**config.mk**
```make
export PLATFORM = ihp-sg13g2
export DESIGN_NAME = noc_link_port
export DESIGN_NICKNAME = d
export VERILOG_FILES = /design/src/rtl/noc_link_port_pkg.sv /design/src/rtl/noc_flit_fifo.sv /design/src/rtl/noc_link_port.sv
export SDC_FILE = /design/constraint.sdc
export NUM_CORES = 1
export LEC_CHECK = 0
export BUFFER_PORTS_ARGS = -buffer_cell sg13g2_buf_4
export CAP_MARGIN = 20
export CORE_ASPECT_RATIO = 0.6
export CORE_MARGIN = 30
export CORE_UTILIZATION = 25
export CTS_CLUSTER_SIZE = 4
export DETAILED_ROUTE_END_ITERATION = 10
export GPL_ROUTABILITY_DRIVEN = 0
export PLACE_DENSITY_LB_ADDON = 0.3
export SLEW_MARGIN = 5
export SYNTH_ARGS = -nofsm -noshare
export SYNTH_HDL_FRONTEND = slang
export SYNTH_SLANG_ARGS = --single-unit
```
**constraint.sdc**
```tcl
create_clock -name clk -period 1.75 [get_ports clk]
set_input_delay 0.35 -clock clk [delete_from_list [all_inputs] [get_ports clk]]
set_output_delay 0.35 -clock clk [all_outputs]
set_load 0.01 [all_outputs]
```
**src/rtl/noc_link_port_pkg.sv**
```systemverilog
// Shared defaults and egress state encoding for the NoC link port.
package noc_link_port_pkg;

  localparam int unsigned HdrSzDef  = 4;
  localparam int unsigned PlSzDef   = 16;
  localparam int unsigned AddrSzDef = 4;
  localparam int unsigned DepthDef  = 4;

  typedef enum logic [1:0] {
    StIdle    = 2'd0,
    StPresent = 2'd1,
    StHold    = 2'd2
  } egress_state_e;

endpackage

```
**src/rtl/noc_flit_fifo.sv**
```systemverilog
// Synchronous FIFO holding accepted flits; pointers wrap modulo Depth.
module noc_flit_fifo
  import noc_link_port_pkg::*;
#(
  parameter int unsigned Width = 24,
  parameter int unsigned Depth = DepthDef,
  localparam int unsigned PtrW = $clog2(Depth),
  localparam int unsigned CntW = $clog2(Depth) + 1
) (
  input  logic             clk,
  input  logic             reset,
  input  logic             push_i,
  input  logic             pop_i,
  input  logic [Width-1:0] wdata_i,
  output logic [Width-1:0] rdata_o,
  output logic             full_o,
  output logic             empty_o,
  output logic [CntW-1:0]  count_o
);

  logic [Width-1:0] mem_q [Depth];
  logic [PtrW-1:0]  wr_ptr_q, rd_ptr_q;
  logic [CntW-1:0]  count_q;

  // Storage array; no reset needed, validity is tracked by count_q.
  always_ff @(posedge clk) begin
    if (push_i) mem_q[wr_ptr_q] <= wdata_i;
  end

  // Pointer and occupancy bookkeeping.
  always_ff @(posedge clk) begin
    if (reset) begin
      wr_ptr_q <= '0;
      rd_ptr_q <= '0;
      count_q  <= '0;
    end else begin
      if (push_i) wr_ptr_q <= wr_ptr_q + PtrW'(1);
      if (pop_i)  rd_ptr_q <= rd_ptr_q + PtrW'(1);
      unique case ({push_i, pop_i})
        2'b10:   count_q <= count_q + CntW'(1);
        2'b01:   count_q <= count_q - CntW'(1);
        default: count_q <= count_q;
      endcase
    end
  end

  assign rdata_o = mem_q[rd_ptr_q];
  assign full_o  = (count_q == CntW'(Depth));
  assign empty_o = (count_q == '0);
  assign count_o = count_q;

endmodule

```
**src/rtl/noc_link_port.sv**
```systemverilog
// Link port: parity/address screening on ingress, FIFO buffering, and a
// paced single-pulse egress towards the destination NI.
module noc_link_port
  import noc_link_port_pkg::*;
#(
  parameter int unsigned HDR_SZ  = HdrSzDef,
  parameter int unsigned PL_SZ   = PlSzDef,
  parameter int unsigned ADDR_SZ = AddrSzDef,
  parameter int unsigned DEPTH   = DepthDef,
  localparam int unsigned W      = HDR_SZ + PL_SZ + ADDR_SZ,
  localparam int unsigned CntW   = $clog2(DEPTH) + 1
) (
  input  logic               clk,
  input  logic               reset,
  input  logic [ADDR_SZ-1:0] port_id,
  input  logic [W-1:0]       src_item,
  input  logic               src_req,
  output logic               src_channel_busy,
  output logic               src_send_en,
  output logic [W-1:0]       dst_item,
  output logic               dst_valid,
  input  logic               dst_busy,
  output logic               parity_err,
  output logic               misroute,
  output logic               overflow,
  output logic [7:0]         drop_cnt
);

  logic            parity_ok, addr_ok, can_accept, push, pop, drop;
  logic [W-1:0]    fifo_rdata;
  logic            fifo_full, fifo_empty;
  logic [CntW-1:0] count;

  egress_state_e state_q, state_d;
  logic [W-1:0]  dst_item_q, dst_item_d;
  logic          dst_valid_q, dst_valid_d;
  logic          parity_err_q, misroute_q, overflow_q;
  logic [7:0]    drop_cnt_q;

  assign parity_ok  = (src_item[W-1] == ^src_item[W-2:0]);
  assign addr_ok    = (src_item[ADDR_SZ-1:0] == port_id);
  // A pop in the same cycle frees the head slot, so a full FIFO can still take a flit.
  assign can_accept = !fifo_full || pop;
  assign push       = src_req && parity_ok && addr_ok && can_accept;
  assign drop       = src_req && !push;

  noc_flit_fifo #(
    .Width (W),
    .Depth (DEPTH)
  ) u_fifo (
    .clk     (clk),
    .reset   (reset),
    .push_i  (push),
    .pop_i   (pop),
    .wdata_i (src_item),
    .rdata_o (fifo_rdata),
    .full_o  (fifo_full),
    .empty_o (fifo_empty),
    .count_o (count)
  );

  // One slot is reserved for a flit the source may already have committed.
  assign src_channel_busy = (count >= CntW'(DEPTH - 1));
  assign src_send_en      = !src_channel_busy;

  // Sticky drop flags and saturating drop counter; first failing check wins.
  always_ff @(posedge clk) begin
    if (reset) begin
      parity_err_q <= 1'b0;
      misroute_q   <= 1'b0;
      overflow_q   <= 1'b0;
      drop_cnt_q   <= 8'd0;
    end else if (drop) begin
      if (!parity_ok)    parity_err_q <= 1'b1;
      else if (!addr_ok) misroute_q   <= 1'b1;
      else               overflow_q   <= 1'b1;
      if (drop_cnt_q != 8'hFF) drop_cnt_q <= drop_cnt_q + 8'd1;
    end
  end

  // Egress state and output registers.
  always_ff @(posedge clk) begin
    if (reset) begin
      state_q     <= StIdle;
      dst_item_q  <= '0;
      dst_valid_q <= 1'b0;
    end else begin
      state_q     <= state_d;
      dst_item_q  <= dst_item_d;
      dst_valid_q <= dst_valid_d;
    end
  end

  // Egress next-state: load and pulse from IDLE, then wait out the busy gap in HOLD.
  always_comb begin
    state_d     = state_q;
    dst_item_d  = dst_item_q;
    dst_valid_d = 1'b0;
    pop         = 1'b0;
    unique case (state_q)
      StIdle: begin
        if (!fifo_empty && !dst_busy) begin
          pop         = 1'b1;
          dst_item_d  = fifo_rdata;
          dst_valid_d = 1'b1;
          state_d     = StPresent;
        end
      end
      StPresent: state_d = StHold;
      StHold: begin
        if (!dst_busy) state_d = StIdle;
      end
      default: state_d = StIdle;
    endcase
  end

  assign dst_item   = dst_item_q;
  assign dst_valid  = dst_valid_q;
  assign parity_err = parity_err_q;
  assign misroute   = misroute_q;
  assign overflow   = overflow_q;
  assign drop_cnt   = drop_cnt_q;

endmodule
```
==> flow_summary.json <==
{
  "post_layout_nonfiller_instances": 854,
  "timing.reg2reg.setup_slack_ns": 0.28,
  "arrival_ns": 1.81,
  "wl_metal3_um": 12400,
  "setup_violations": 0,
  "crit_type": "input pin to flop",
  "root_buffer": "buf_16",
  "p_leak_nw": 2090,
  "peakVddDrop_v": 0.0170,
  "grt_max_degree": 17,
  "postCtsHoldBufs": 0,
  "path_common_cell": "xnor2_1",
  "crit_path_start_kind": "input pin",
  "tap_cells": 0,
  "max-clock-path-buffers": 3,
  "ys.flop_type": "dfrbpq_1",
  "crit_cells": 11,
  "drt_iter0_drc": 101,
  "power_density_nw_per_um2": 715,
  "insertion_delay_ns": 0.29,
  "drv_cap": 0,
  "timing.final.max_slew_violations": 0,
  "finalPower_w": 0.0125,
  "yosys_warnings": 1,
  "io_pins": 70,
  "syn_area_um2": 12400,
  "violations": "max-fanout violations",
  "crit_chain": "buf_16 > xnor2_1 > xnor2_1 > xnor2_1 > xnor2_1 > buf_8 > mux2_2 > nand3_1 > buf_8 > buf_16 > mux2_1",
  "cp_max_fo": 8,
  "final_antenna_net_count": 0,
  "worstPathRequired_ns": 1.91,
  "routedWlPerCell_um": 27.9,
  "endpoint_kind": "flop",
  "status": "complete, but fails checks",
  "route.metal4.wl_um": 26,
  "fin_skew_ns": 0.00807,
  "wl_um": 23800,
  "crit_buf_inv": 4,
  "rr_endpoint": "u_fifo.mem_q[0][21]$_DFFE_PP_",
  "ys_seq_area_frac": 0.558,
  "wl_metal2_um": 11400,
  "cp-startpoint": "src_item[8]",
  "drc_errors": 0,
  "die_y_um": 232,
  "place_ws_ns": -0.370,
  "mostFrequentLayoutCells": "dfrbpq_1 (141), tiehi (141), mux2_1 (108)",
  "drive_gt1_frac": 0.193,
  "setup.worst_path.end": "u_fifo.mem_q[2][22]$_DFFE_PP_",
  "rsz0062_at_grt": "yes",
  "post-route-period-util": 0.943,
  "ys_seq_elements": 141,
  "hold_class": "input pin to flop",
  "place_inst": 781,
  "layout.nets": 875,
  "min_period_ns": 1.65,
  "grt_pass1_wl_um": 36300,
  "fin_util": 0.360,
  "r2r_cells": 10,
  "fmax_ghz": 0.606,
  "hpwl_um": 18500,
  "grt_overflow_total": 0,
  "vias_per_cell": 5.18,
  "drv_fanout": 1,
  "rows": 45,
  "cts-htree-levels": 5,
  "hold_viol": 0,
  "chipWidth_um": 347,
  "antenna_cells": 0,
  "syn_inst": 522,
  "holdCritStartpoint": "dst_busy",
  "numCtsBuffers": 49,
  "antenna_found_initial": 0,
  "vias": 4420,
  "worstMarginPinSlew_ns": 0.478,
  "setup_slack_ns": 0.0997,
  "fin_hold_ws_ns": 0.247,
  "avgSynthCellArea_um2": 23.7,
  "tritoncts": "done",
  "clk_pin_slew_ns": 0.02,
  "die_area_um2": 80600,
  "core_um2": 48700,
  "cp_slowest_cell": "xnor2_1",
  "clkSinkCount": 141,
  "areaGrowthSynthToFinish_pct": 41.9,
  "firstDrtPassIters": 4,
  "io_buffers": 69,
  "ys_types": 32,
  "gr-usage-all-layers": 0.0397,
  "worstReg2RegStart": "state_q[1]$_SDFFE_PP0P_",
  "slowest_delay_ns": 0.22,
  "grt_pass1_vias": 5057,
  "start_util": 0.254,
  "critPathTopFamily": "XOR/XNOR gates",
  "max_slew_margin": 0.810
}
## worst reg2reg max path, delay by kind of cell (launching register included)
kind	cells	stage delay, ns
AND/OR/NAND/NOR	5	0.54
multiplexers	2	0.30
flip-flops	1	0.19
buffers and inverters	3	0.32
## metal layers
metal,track usage,part of all wire
Metal5,0,0
Metal3,0.0766,0.52
Metal2,0.0823,0.48
Metal4,0,0.0011
## registers in the layout (all words and copies together), names as in the netlist
name,count
u_fifo.mem_q,96
dst_item,24
drop_cnt,8
u_fifo.count_o,3
state_q,2
u_fifo.rd_ptr_q,2
u_fifo.wr_ptr_q,2
dst_valid,1
misroute,1
overflow,1
parity_err,1
## Yosys cell counts, types with 3 or more instances
cell | n | area (um2)
buf_4 | 5 | 72.6
a21oi_1 | 38 | 345
mux4_1 | 24 | 914
xnor2_1 | 23 | 334
nand3b_1 | 3 | 38.1
buf_8 | 5 | 118
nor2b_1 | 10 | 90.7
mux2_1 | 108 | 1960
nand2_1 | 60 | 435
inv_1 | 9 | 49.0
xor2_1 | 9 | 131
nor3_1 | 3 | 27.2
nor2_1 | 24 | 174
buf_16 | 6 | 272
or2_1 | 3 | 27.2
dfrbpq_1 | 141 | 6910
nand3_1 | 8 | 72.6
o21ai_1 | 4 | 36.3
buf_1 | 22 | 160
nand2b_1 | 3 | 27.2
## how the worst min path moves through the flow
stage	to	slack, ns	depth (start not counted)
after CTS	state_q[1]$_SDFFE_PP0P_	0.22	3
after global placement	overflow$_SDFFE_PP0P_	0.28	2
after detailed placement	parity_err$_SDFFE_PP0P_	0.28	2
final	state_q[1]$_SDFFE_PP0P_	0.25	3
after floorplan	misroute$_SDFFE_PP0P_	0.29	2
after global routing	state_q[1]$_SDFFE_PP0P_	0.23	3
## repair_timing
action                                  in CTS  in global routing
pin swaps                                    6                  2
setup buffers                                8                  3
endpoints found under the setup margin      89                107
gates resized for setup                     14                 16
gates cloned                                 0                  0
## cells by family (layout without fill, tap and decap cells)
group	count (synthesis)	in the layout	synth area share
AND/OR/NAND/NOR	122	122	0.0807
XOR/XNOR	32	32	0.0376
flip-flops	141	141	0.558
other	1	141	0.000587
buffers and inverters	48	240	0.0550
multiplexers	133	133	0.234
AO/OA/AOI/OAI	45	45	0.0337
## where the power goes
| group | internal (W) | switching [W] |
|---|---|---|
| Clock | 0.00407 | 0.00142 |
| Combinational | 0.00112 | 0.000750 |
| Sequential | 0.00500 | 0.000179 |
## final cells by class
class                   instances  area, um2
repair buffers                169       2490
clock inverters                13       70.8
inverters                       9       49.0
tie cells                     141       1020
multi-input cells             332       4790
flip-flops and latches        141       6910
clock buffers                  49       2220
fillers                      3023      31200
## through the flow
stage / cell area [um2] / setup TNS (ns)
3_5_place_dp: 14800 / -35.61
3_3_place_gp: 14800 / -36.02
4_1_cts: 17400 / -1.17
6_report: 17500 / 0
2_1_floorplan: 13600 / -3.84
5_1_grt: 17500 / -8.32
Note: power is estimated with default switching activity, not from simulation.
